===== src/rtl/bam_prod_accumulator.sv =====
// Packet accumulator for broken-array multiplier products. Only product bits
// above the always-zero cut are summed; the result is handed off over valid/ready.
module bam_prod_accumulator #(
  parameter int ACC_W = 24,
  parameter int DROP  = 12,
  parameter int CNT_W = 16,
  parameter bit SAT   = 1'b1
) (
  input  logic             clk,
  input  logic             rst_n,
  input  logic [15:0]      prod,
  input  logic             prod_valid,
  input  logic             prod_last,
  output logic             prod_ready,
  output logic [ACC_W-1:0] sum,
  output logic [CNT_W-1:0] cnt,
  output logic             ovf,
  output logic             drop_nz,
  output logic             sum_valid,
  input  logic             sum_ready
);

  localparam int AW = ACC_W - DROP;
  localparam int PW = 16 - DROP;

  // Handshakes: an input beat transfers on a rising edge where prod_valid and
  // prod_ready are both high; a result transfers where sum_valid and sum_ready
  // are both high. Both ready/valid outputs are registered copies of the state.
  typedef enum logic {ST_ACC = 1'b0, ST_HOLD = 1'b1} state_t;

  state_t           state_q, state_d;
  logic             prod_ready_d, sum_valid_d;
  logic             beat, done;
  logic [AW-1:0]    acc_q, acc_upd;
  logic [AW:0]      acc_ext;
  logic [CNT_W-1:0] cnt_q, cnt_upd;
  logic             ovf_q, ovf_upd, dnz_q, dnz_upd, carry;

  assign beat = prod_valid && prod_ready;
  assign done = (state_q == ST_HOLD) && sum_ready;

  // State register
  always_ff @(posedge clk or negedge rst_n) begin
    if (!rst_n) state_q <= ST_ACC;
    else        state_q <= state_d;
  end

  // Next-state logic
  always_comb begin
    state_d = state_q;
    case (state_q)
      ST_ACC:  if (beat && prod_last) state_d = ST_HOLD;
      ST_HOLD: if (sum_ready)         state_d = ST_ACC;
      default: state_d = ST_ACC;
    endcase
  end

  // Output logic: next values of the registered handshake outputs
  always_comb begin
    prod_ready_d = (state_d == ST_ACC);
    sum_valid_d  = (state_d == ST_HOLD);
  end

  // prod_ready resets low, so the first beat lands one cycle after release.
  always_ff @(posedge clk or negedge rst_n) begin
    if (!rst_n) begin
      prod_ready <= 1'b0;
      sum_valid  <= 1'b0;
    end else begin
      prod_ready <= prod_ready_d;
      sum_valid  <= sum_valid_d;
    end
  end

  // Datapath: one extra bit catches the carry-out of the truncated sum.
  always_comb begin
    acc_ext = {1'b0, acc_q} + {{(AW + 1 - PW){1'b0}}, prod[15:DROP]};
    carry   = acc_ext[AW];
    acc_upd = (SAT && carry) ? {AW{1'b1}} : acc_ext[AW-1:0];
    cnt_upd = (&cnt_q) ? cnt_q : cnt_q + {{(CNT_W-1){1'b0}}, 1'b1};
    ovf_upd = ovf_q | carry;
    dnz_upd = dnz_q | (|prod[DROP-1:0]);
  end

  always_ff @(posedge clk or negedge rst_n) begin
    if (!rst_n) begin
      acc_q <= '0;
      cnt_q <= '0;
      ovf_q <= 1'b0;
      dnz_q <= 1'b0;
    end else if (done) begin
      acc_q <= '0;
      cnt_q <= '0;
      ovf_q <= 1'b0;
      dnz_q <= 1'b0;
    end else if (beat) begin
      acc_q <= acc_upd;
      cnt_q <= cnt_upd;
      ovf_q <= ovf_upd;
      dnz_q <= dnz_upd;
    end
  end

  // Result registers: loaded with the final beat folded in, held through HOLD.
  always_ff @(posedge clk or negedge rst_n) begin
    if (!rst_n) begin
      sum     <= '0;
      cnt     <= '0;
      ovf     <= 1'b0;
      drop_nz <= 1'b0;
    end else if (done) begin
      sum     <= '0;
      cnt     <= '0;
      ovf     <= 1'b0;
      drop_nz <= 1'b0;
    end else if (beat && prod_last) begin
      sum     <= {acc_upd, {DROP{1'b0}}};
      cnt     <= cnt_upd;
      ovf     <= ovf_upd;
      drop_nz <= dnz_upd;
    end
  end

endmodule


===== config.mk =====
export PLATFORM = asap7
export DESIGN_NAME = bam_prod_accumulator
export DESIGN_NICKNAME = d
export VERILOG_FILES = /design/src/rtl/bam_prod_accumulator.sv
export SDC_FILE = /design/constraint.sdc
export NUM_CORES = 1
export LEC_CHECK = 0
export BUFFER_PORTS_ARGS = -buffer_cell BUFx2_ASAP7_75t_R
export CAP_MARGIN = 20
export CORE_ASPECT_RATIO = 0.7
export CORE_UTILIZATION = 42
export CORNER = BC
export DETAILED_ROUTE_END_ITERATION = 16
export MAX_ROUTING_LAYER = M5
export SYNTH_ARGS = -nofsm -noshare
export SYNTH_HDL_FRONTEND = slang
export SYNTH_SLANG_ARGS = --single-unit

===== constraint.sdc =====
# times in ps, capacitances in fF
create_clock -name clk -period 690 [get_ports clk]
set_input_delay 34.5 -clock clk [delete_from_list [all_inputs] [get_ports clk]]
set_output_delay 34.5 -clock clk [all_outputs]
set_load 2 [all_outputs]

# Word level (Yosys, flattened, before mapping)
# Cells that the tools add are included.
dict set report word_totals {
  reg_bits 74
  latch_bits 0
  ramBits 0
  mem_bits_ro 0
  in_bits 21
  mem_count 0
}
dict set report op_classes {
  addsub 2
  n_mul 0
  div_mod_pow 0
  magnitude_cmp 0
  n_eq_ne 0
  n_shift 0
  muxes 21
  bitwise_logic 4
  reduce_logical 7
}
# operator count
set op_table {}
lappend op_table {{$mux W16} 5}
lappend op_table {{$mux W24} 2}
lappend op_table {{$mux W12} 3}
lappend op_table {{$add A16 B1 Y16 const B} 1}
lappend op_table {{$reduce_and A16 Y1} 1}
lappend op_table {{$add A12 B4 Y13} 1}
lappend op_table {{$reduce_or A12 Y1} 1}
lappend op_table {{$mux W1} 10}
lappend op_table {{$reduce_bool A2 Y1} 2}
lappend op_table {{$logic_and A1 B1 Y1} 3}
lappend op_table {{$not A1 Y1} 2}
lappend op_table {{$or A1 B1 Y1} 2}
lappend op_table {{$pmux W1 S2} 1}

# Longest topological paths before layout
# Gate-level depths: netlist of run 1.
dict set report depth {
  ltp_word 5
  ltp_mapped 9
  mapped_depth_nobuf 9
}

# Worst setup path after synthesis of run 1
# No wires, ideal clock.
dict set report synth_timing {
  path_kind {reg2reg}
  start {register acc_q[0]}
  end {register sum[21]}
  setup_time_ps 5.9
  arrival_time_ps 247.4
  path_slack_ps 436.6
  path_stages_with_launch 10
  n_path_buf 0
  cell_sequence {DFFASRHQNx1 -> INVx1 -> NAND2x1 -> FAx1 -> OR2x2 -> AOI221x1 -> OR3x2 -> XNOR2x1 -> OR3x1 -> OA211x2}
}
dict set report synth_between {
  elab_chain_cells 4
}
# element line
set synth_rtl {}
lappend synth_rtl {{start: declaration} 34} ;# logic [AW-1:0] acc_q, acc_upd;
lappend synth_rtl {{start signal: assignment} 97} ;# acc_q <= acc_upd;
lappend synth_rtl {{$add A12 B4 Y13} 77} ;# acc_ext = {1'b0, acc_q} + {{(AW + 1 - PW){1'b0}}, prod[15:DROP]};
lappend synth_rtl {{$mux W12} 79} ;# acc_upd = (SAT && carry) ? {AW{1'b1}} : acc_ext[AW-1:0];
lappend synth_rtl {{$mux W24} 116} ;# end else if (beat && prod_last) begin
lappend synth_rtl {{$mux W24} 111} ;# end else if (done) begin
lappend synth_rtl {{end signal: assignment} 117} ;# sum <= {acc_upd, {DROP{1'b0}}};
lappend synth_rtl {{end: declaration} 15} ;# output logic [ACC_W-1:0] sum,
# No other way between the ends. The select of a mux whose other input is x is not followed.
# A chain may end at the register's enable or synchronous reset.

# Worst setup path in the final report of run 1
# Ends and elaborated chain as after synthesis.

==> results_dict.tcl, run 1 <==
set metrics [dict create \
    clkTransAtPathRegs_ps 16 \
    via_per_inst 6.81 \
    hold_viol 0 \
    cts_tree "built" \
    antenna_cells 0 \
    ys_seq_elements 62 \
    synth_cell_type_count 36 \
    grt_usage_pct 10.3 \
    worst_ir_drop_vdd_v 0.00187 \
    finalSetupViolCount 0 \
    layout_common_cells "62 x DFFASRHQNx1, 62 x TIEHIx1, 57 x INVx1" \
    syn-cell-area_sq_um 52.5 \
    drt_first_pass_iters 4 \
    worstSkewPairLatency_ps 46 \
    layout.nets 510 \
    layout.cells.non_filler 560 \
    core_area_sq_um 122 \
    port_buffers 52 \
    antenna_left 0 \
    postCtsSetupBuffers 0 \
    fin_ws_ps 414 \
    num_vias 3813 \
    p_int_uw 347 \
    fin_crit_sh_pct 40.0 \
    synth-async-reset-ratio_pct 100 \
    rsz0062_at_grt "false" \
    place_congestion 0.603 \
    cp-start-kind "flip-flop" \
    drtIter0Drc 89 \
    pwr-share-comb_pct 44.9 \
    critical_path.cell_chain "INVx1, NAND2x1, FAx1, OR2x2, AOI221x1, OR3x2, XNOR2x1, OR3x1, OA211x2" \
    required_ps 731 \
    cts_root_buf "BUFx4" \
    routedWlPerCell_um 1.97 \
    cp.arrival_ps 317 \
    cp_top_family "simple AND/OR/NAND/NOR gates" \
    yosysWarnings 1 \
    worst_pin_slew_ps 233 \
    grt_pass1_vias 3419 \
    numCtsBuffers 9 \
    area_delta_synth_final_pct 17.0 \
    worstPathMaxFanout 7 \
    drive_gt1_share_pct 33.1 \
    die_x_um 15.4 \
    drt_wl_total_um 1100 \
    dp_hpwl_um 760 \
    syn-mean-instance-area_sq_um 0.139 \
    p_leak_nw 29.7 \
    power.share.sequential_pct 34.1 \
    fin_crit_ps 276 \
    rows 34 \
    finClkSkew_ps 2.93 \
    synth_top_cell_by_area "DFFASRHQNx1" \
    io_pins 65 \
    fin_setup_tns_ps 0 \
    dp.cells 545 \
    htreeDepth 3 \
    numClockSinks 62 \
    maxCapViolations 0 \
    end_kind "flip-flop" \
    die_y_um 11.4 \
    slowest_stage "DFFASRHQNx1" \
    place_ws_ps 418 \
    critical_path_buf_inv_count 1 \
    grt_overflow_total 0 \
    die-area_sq_um 174 \
    synth_top_flop_cell "DFFASRHQNx1" \
    max_stage_delay_ps 48 \
    synth.area.top_cells "DFFASRHQNx1 45%, OA211x2 6.9%, INVx1 4.8%, OR3x1 4.7%, AND2x2 3.7%" \
    slew_violations 0 \
    final_util_pct 50.3 \
    synthCells 378 \
    grt_max_degree 63 \
    yosysTopAreaCellShare_pct 44.8 \
    crit_type "reg -> reg" \
    post-route-drc-count 0 \
    start_util_pct 43.0 \
    p_sw_uw 200 \
    relSlewSlack_pct 27.1 \
    clock_path_buffers 2 \
    clkPwrFrac_pct 21.0 \
    power_switching_share_pct 36.6 \
    fmax_mhz 3620 \
    hp-class "in -> reg" \
    post_cts_resized 0 \
    status "complete, no violations" \
    grt_pass1_wl_um 1720 \
    powerDensity_nw_per_um2 8920 \
    ctsHoldBuffers 0 \
    yosysSeqAreaShare_pct 44.8 \
]
[through the flow]
step	total power, mW	hold slack [ps]	instance area [sq um]
2_1_floorplan	0.387	17.6	55.6
3_3_place_gp	0.434	43.6	59.5
3_5_place_dp	0.436	44.8	59.5
4_1_cts	0.550	11.4	61.4
5_1_grt	0.567	11.0	61.4
6_report	0.548	11.3	61.4
[flip-flops by register name (all words and copies together) (netlist names)]
name,cells
dnz_q,1
cnt_q,16
drop_nz,1
acc_q,12
ovf_q,1
prod_ready,1
cnt,16
ovf,1
sum_valid,1
sum,12
[final timing paths]
check,startpoint,to,slack (ps),cells after the start
min in group asynchronous,rst_n,acc_q[1]$_DFFE_PN0P_,24,1
worst min register to register,cnt_q[15]$_DFFE_PN0P_,cnt_q[15]$_DFFE_PN0P_,45,1
worst min-delay path,prod_last,cnt[12]$_DFFE_PN0P_,11,2
worst max register to register,acc_q[0]$_DFFE_PN0P_,sum[21]$_DFFE_PN0P_,414,9
max in group asynchronous,rst_n,cnt_q[1]$_DFFE_PN0P_,611,1
worst max-delay path,acc_q[0]$_DFFE_PN0P_,sum[21]$_DFFE_PN0P_,414,9
[cell type report]
type                    count  area (sq um)
fillers                   673          60.6
multi-input cells         230          24.3
flip-flops and latches     62          23.5
repair buffers             53          3.88
tie cells                  74          3.24
inverters                  58          2.55
well taps                  68          1.98
clock buffers              13          1.74
clock inverters             2         0.146
[power groups by stage]
stage	clock, mW	sequential, mW	combinational, mW
after floorplan	0	0.185	0.202
after global placement	0	0.189	0.245
after detailed placement	0	0.190	0.246
after CTS	0.116	0.187	0.247
after global routing	0.120	0.189	0.258
final	0.115	0.187	0.246
[worst reg2reg max path, stage delays in order, from the launching register on]
cell and delay [ps]:
DFFASRHQNx1 48, INVx1 16, NAND2x1 13, FAx1 27, OR2x2 22, AOI221x1 34, OR3x2 45, XNOR2x1 20
OR3x1 20, OA211x2 25
[synthesized netlist by cell type, drive strengths merged, types with 7 or more instances]
master,n
AO21,22
NAND2,18
OAI21,7
OA21,7
BUF,26
XOR2,7
XNOR2,10
OR2,13
OA211,31
AO32,12
INV,58
DFFASRHQN,62
OR4,13
NOR2,11
AND3,9
AND2,22
OR3,30
[routing by layer]
layer	share of wire (%)	global-route usage [%]	wire length (um)	up-vias
M1	-	-	-	1425
M3	42	13.6	460	225
M2	46	20.9	506	2122
M7	0	-	0	-
M4	9.3	2.66	103	41
M6	0	-	0	0
M5	2.9	1.89	32	0
[logic make-up (layout without fill, tap and decap cells)]
| logic type | after synthesis | count (layout) | synth area share [%] |
|---|---|---|---|
| XOR/XNOR | 17 | 17 | 5.23 |
| adder cells (fa/ha/maj) | 1 | 1 | 0.389 |
| buffers and inverters | 84 | 126 | 8.64 |
| other | 2 | 74 | 0.167 |
| AND/OR/NAND/NOR | 121 | 121 | 21.2 |
| AO/OA/AOI/OAI | 91 | 91 | 19.6 |
| flip-flops | 62 | 62 | 44.8 |
No activity file was read; power rests on OpenSTA's default activity.
==> run 2: changes to the inputs <==
ABC_AREA = 1   (was unset)
PLACE_DENSITY = 0.66   (was unset)
clock period = 240 ps   (was 690 ps; I/O delays follow)
==> results_dict.tcl, run 2 <==
set metrics [dict create \
    drt_wl_total_um 1030 \
    maxCapViolations 0 \
    drt_first_pass_iters 3 \
    numClockSinks 62 \
    status "complete, no violations" \
    antenna_cells 0 \
    worstSetupEndpoint "acc_q[6]$_DFFE_PN0P_" \
    finClkSkew_ps 2.43 \
    hold_viol 0 \
    final_common_cell "OAI21x1" \
    cp.arrival_ps 257 \
    die-area_sq_um 184 \
    yosysTopAreaCellShare_pct 42.1 \
    start_util_pct 43.1 \
    htreeDepth 3 \
    layout.cells.non_filler 614 \
    m3_wirelength_um 418 \
    hp-class "in -> reg" \
    end_kind "flip-flop" \
    fin_area_sq_um 66.2 \
    grt_pass1_vias 3539 \
    area_delta_synth_final_pct 18.5 \
    p_sw_uw 784 \
    fin_crit_ps 225 \
    post-route-drc-count 0 \
    synth_top_cell_by_area "DFFASRHQNx1" \
    cp-startpoint "acc_q[0]$_DFFE_PN0P_" \
    fmax_mhz 4440 \
    ys_seq_elements 62 \
    grt_max_degree 37 \
    cts_root_buf "BUFx4" \
    m2_length_um 494 \
    dp.cells 593 \
    fin_ws_ps 14.6 \
    postCtsSetupBuffers 0 \
    power.share.sequential_pct 31.4 \
    synth_cell_type_count 36 \
    yosysSeqAreaShare_pct 42.1 \
    pwr-share-comb_pct 51.7 \
    whs_ps 2.37 \
    clock_path_buffers 2 \
    relSlewSlack_pct 69.7 \
    power_switching_share_pct 43.6 \
    layout.nets 562 \
    grt_pass1_wl_um 1690 \
    rows 35 \
    place_ws_ps 18.1 \
    reg2reg_slack_ps 15 \
    clkPwrFrac_pct 16.9 \
    grt_overflow_total 0 \
    p_int_mw 1.01 \
    yosysMostFrequentCell "OAI21x1" \
    core_area_sq_um 130 \
    fin_setup_tns_ps 0 \
    die_y_um 11.6 \
    syn-mean-instance-area_sq_um 0.135 \
    powerDensity_nw_per_um2 27200 \
    worstPathMaxFanout 6 \
    grt_usage_pct 9.38 \
    port_buffers 52 \
    drive_gt1_share_pct 26.1 \
    m4_length_um 95 \
    place_congestion 0.585 \
    clkTransAtPathRegs_ps 15 \
    yosysWarnings 1 \
    p_leak_nw 32.0 \
    synth_top_flop_cell "DFFASRHQNx1" \
    worstSkewPairLatency_ps 46 \
    reg2regPathDepth 12 \
    required_ps 272 \
    drtIter0Drc 51 \
    num_vias 3679 \
    place_area_sq_um 64.0 \
    io_pins 65 \
    syn-cell-area_sq_um 55.8 \
    synth-async-reset-ratio_pct 100 \
    routedWlPerCell_um 1.68 \
    crit_type "reg -> reg" \
    numCtsBuffers 9 \
    synthCells 413 \
    cp-start-kind "flip-flop" \
    reg_top3 "cnt (16), cnt_q (16)" \
    synth.area.top_cells "DFFASRHQNx1 42%, OAI21x1 14%, NAND2x1 9.4%, INVx1 5.0%, NOR2x1 3.6%" \
    via_per_inst 5.99 \
    min_path_cells 5 \
    fin_crit_sh_pct 93.9 \
    antenna_left 0 \
    worst_pin_slew_ps 96.9 \
    highest_layer "M5" \
    yosys-top-cells-count "69 x OAI21x1, 64 x INVx1, 62 x DFFASRHQNx1, 60 x NAND2x1, 24 x BUFx2" \
    worst_ir_drop_vdd_v 0.00650 \
    finalSetupViolCount 0 \
    rsz0062_at_grt "false" \
    dp_hpwl_um 777 \
    slew_violations 0 \
    layout_common_cells "69 x OAI21x1, 64 x INVx1, 62 x DFFASRHQNx1, 62 x TIEHIx1, 61 x BUFx2" \
    r2r-start "acc_q[0]$_DFFE_PN0P_" \
    die_x_um 15.8 \
    cts_tree "built" \
    worst_r2r_endpoint "acc_q[6]$_DFFE_PN0P_" \
]
run 2: logic make-up (layout without fill, tap and decap cells):
group	after synthesis	after routing	synth area share, %
buffers and inverters	100	159	9.98
DFF	62	62	42.1
xor gates and xnor gates	9	9	2.61
adders and majority gates	1	1	0.366
and+or+nand+nor	128	128	22.2
other	2	74	0.157
AOI/OAI and AO/OA	111	111	22.6
run 2: routing by layer:
metal	up-vias	global-route usage, %
M1	1451	-
M2	2026	19.5
M3	173	12.0
M4	29	2.48
M5	0	1.74
M6	0	-
M7	-	-
run 2: cell type report:
cell class              instances  area [sq um]
multi-input cells             249          26.7
fillers                       708          63.4
clock buffers                  15          1.72
well taps                      70          2.04
inverters                      72          3.32
flip-flops and latches         62          23.5
repair buffers                 72          5.63
tie cells                      74          3.24
run 2: how the worst min path moves through the flow:
| stage | start | slack [ps] | to |
|---|---|---|---|
| 4_1_cts | prod_last | 0.7 | cnt[9]$_DFFE_PN0P_ |
| 3_3_place_gp | prod_last | 27 | cnt[9]$_DFFE_PN0P_ |
| 2_1_floorplan | rst_n | -5 | acc_q[0]$_DFFE_PN0P_ |
| 5_1_grt | prod_last | 2 | cnt[9]$_DFFE_PN0P_ |
| 6_report | prod_last | 2 | cnt[9]$_DFFE_PN0P_ |
| 3_5_place_dp | prod_last | 27 | cnt[9]$_DFFE_PN0P_ |
run 2: through the flow:
stage | total power, mW | utilization, %
floorplan | 1.34 | -
global placement | 1.49 | 49.4
detailed placement | 1.50 | 49.4
CTS | 1.81 | 51.0
global route | 1.87 | 51.1
finish | 1.80 | 51.1
run 2: worst max-delay path, cell delays in order, from the launching register on:
cell	delay (ps)
DFFASRHQNx1	45
INVx1	14
NAND2x1	14
FAx1	22
INVx1	11
NOR2x1	10
OAI21x1	13
BUFx3	22
NOR2x1	14
NOR2x1	11
OAI21x1	11
NAND2x1	12
OAI21x1	12
run 2: power by group through the flow:
stage,Combinational [mW],Clock (mW),Sequential [mW]
floorplan,0.773,0,0.566
finish,0.929,0.303,0.564
detailed placement,0.932,0,0.572
global placement,0.923,0,0.571
CTS,0.936,0.308,0.565
global route,0.978,0.321,0.571
run 2: timing repair:
| action | in CTS | in global routing |
|---|---|---|
| gates resized for setup | 0 | 0 |
| hold buffers | 5 | 1 |
| endpoints found under the hold margin | 27 | 3 |
==> run 3: changes to the inputs <==
PLACE_DENSITY = 0.72   (was 0.66)
==> results_dict.tcl, run 3 (synthesis results as in run 2) <==
set metrics [dict create \
    status "complete, no violations" \
    cts_root_buf "BUFx4" \
    worst_pin_slew_ps 112 \
    worstSkewPairLatency_ps 46 \
    area_delta_synth_final_pct 19.1 \
    critical_path_buf_inv_count 3 \
    fin_setup_tns_ps 0 \
    worst_ir_drop_vdd_v 0.00607 \
    cp_top_family "simple AND/OR/NAND/NOR gates" \
    grt-busiest-layer "M2" \
    finalSetupViolCount 0 \
    rows 35 \
    dp.cells 592 \
    die-area_sq_um 184 \
    final_util_pct 51.3 \
    post_cts_resized 0 \
    final_common_cell "OAI21x1" \
    fmax_mhz 4430 \
    routedWlPerCell_um 1.67 \
    core_area_sq_um 130 \
    slowest_stage "DFFASRHQNx1" \
    cts_tree "built" \
    required_ps 271 \
    io_pins 65 \
    finClkSkew_ps 2.86 \
    grt_max_degree 32 \
    drtIter0Drc 69 \
    grt_overflow_total 0 \
    clock_path_buffers 2 \
    maxCapViolations 0 \
    grt_util_m4_pct 2.40 \
    powerDensity_nw_per_um2 27800 \
    grt_util_m3_pct 12.2 \
    numClockSinks 62 \
    layout.nets 561 \
    reg_top3 "cnt (16), cnt_q (16)" \
    m4_length_um 103 \
    die_x_um 15.8 \
    htreeDepth 3 \
    rsz0062_at_grt "false" \
    drt_wl_total_um 1030 \
    crit_type "reg -> reg" \
    antenna_left 0 \
    dp_hpwl_um 784 \
    numCtsBuffers 9 \
    place_congestion 0.583 \
    p_leak_nw 32.3 \
    hold_viol 0 \
    worstPathMaxFanout 6 \
    grt_pass1_wl_um 1660 \
    m2_length_um 461 \
    num_vias 3808 \
    drt_first_pass_iters 3 \
    clkTransAtPathRegs_ps 16 \
    port_buffers 52 \
    grt_usage_pct 9.10 \
    layout.cells.non_filler 614 \
    die_y_um 11.6 \
    max_stage_delay_ps 46 \
    slew_violations 0 \
    via_per_inst 6.20 \
    hp-class "in -> reg" \
    drive_gt1_share_pct 26.1 \
    fin_crit_sh_pct 94.1 \
    cp.arrival_ps 257 \
    grt_pass1_vias 3512 \
    fin_crit_ps 226 \
    critical_path.cell_chain "INVx1, NAND2x1, FAx1, INVx1, NOR2x1, OAI21x1, BUFx3, NOR2x1, NOR2x1, OAI21x1, NAND2x1, OAI21x1" \
    layout_common_cells "69 x OAI21x1, 64 x INVx1, 62 x DFFASRHQNx1, 62 x TIEHIx1, 60 x NAND2x1" \
    cp-start-kind "flip-flop" \
    relSlewSlack_pct 64.9 \
    antenna_cells 0 \
    end_kind "flip-flop" \
    m3_wirelength_um 436 \
    post-route-drc-count 0 \
    start_util_pct 43.1 \
    use_m2_pct 18.3 \
]
[run 3: changes by cell type in the layout (fill, tap and decap cells not counted), sizes merged]
cell | before | now
BUF | 87 | 86
INV | 72 | 73
[run 3: timing repair]
item	CTS	global route
endpoints found under the hold margin	32	0
hold buffers	6	0
setup buffers	0	0
[run 3: cell type report]
type	count	area (sq um)
Multi-Input combinational cell	249	26.7
Timing Repair Buffer	71	5.54
Clock inverter	1	0.0729
Clock buffer	15	2.04
Sequential cell	62	23.5
Tie cell	74	3.24
Tap cell	70	2.04
Fill cell	661	63.1
Inverter	72	3.32
[run 3: layer usage]
metal | up-vias | share of wire, %
M7 | - | 0
M3 | 197 | 42
M2 | 2125 | 45
M1 | 1451 | -
M5 | 0 | 2.6
M4 | 35 | 10
M6 | 0 | 0
[run 3: metrics by stage]
stage                     area [sq um]  total power, mW  worst slack (ps)  hold slack, ps
after detailed placement          63.9             1.50              18.3            27.0
final                             66.5             1.85              14.2            1.49
after CTS                         66.5             1.86              15.1            1.05
after floorplan                   59.0             1.34              7.46           -4.90
after global placement            63.9             1.49              21.4            26.7
after global routing              66.5             1.92              2.84           0.322
[run 3: final timing paths]
check / start / endpoint / slack, ps / cells after the start
worst max-delay path: acc_q[0]$_DFFE_PN0P_ / acc_q[6]$_DFFE_PN0P_ / 14 / 12
worst min register to register: sum[23]$_DFFE_PN0P_ / sum[23]$_DFFE_PN0P_ / 43 / 1
worst max register to register: acc_q[0]$_DFFE_PN0P_ / acc_q[6]$_DFFE_PN0P_ / 14 / 12
worst min-delay path: prod_last / cnt[9]$_DFFE_PN0P_ / 1 / 5
min in group asynchronous: rst_n / acc_q[3]$_DFFE_PN0P_ / 10 / 5
max in group asynchronous: rst_n / cnt_q[10]$_DFFE_PN0P_ / 182 / 5
[run 3: power by group]
| group | internal [mW] | leakage [nW] | switching, mW | total (mW) |
|---|---|---|---|---|
| combinational | 0.361 | 23.9 | 0.557 | 0.918 |
| clock | 0.217 | 1.77 | 0.142 | 0.360 |
| sequential | 0.477 | 6.59 | 0.0920 | 0.569 |
| total | 1.06 | 32.3 | 0.792 | 1.85 |
[run 3: worst register-to-register path, stage delays in order, from the launching register on]
cell	delay [ps]
DFFASRHQNx1	46
INVx1	15
NAND2x1	14
FAx1	22
INVx1	11
NOR2x1	10
OAI21x1	13
BUFx3	22
NOR2x1	15
NOR2x1	11
OAI21x1	11
NAND2x1	11
OAI21x1	11
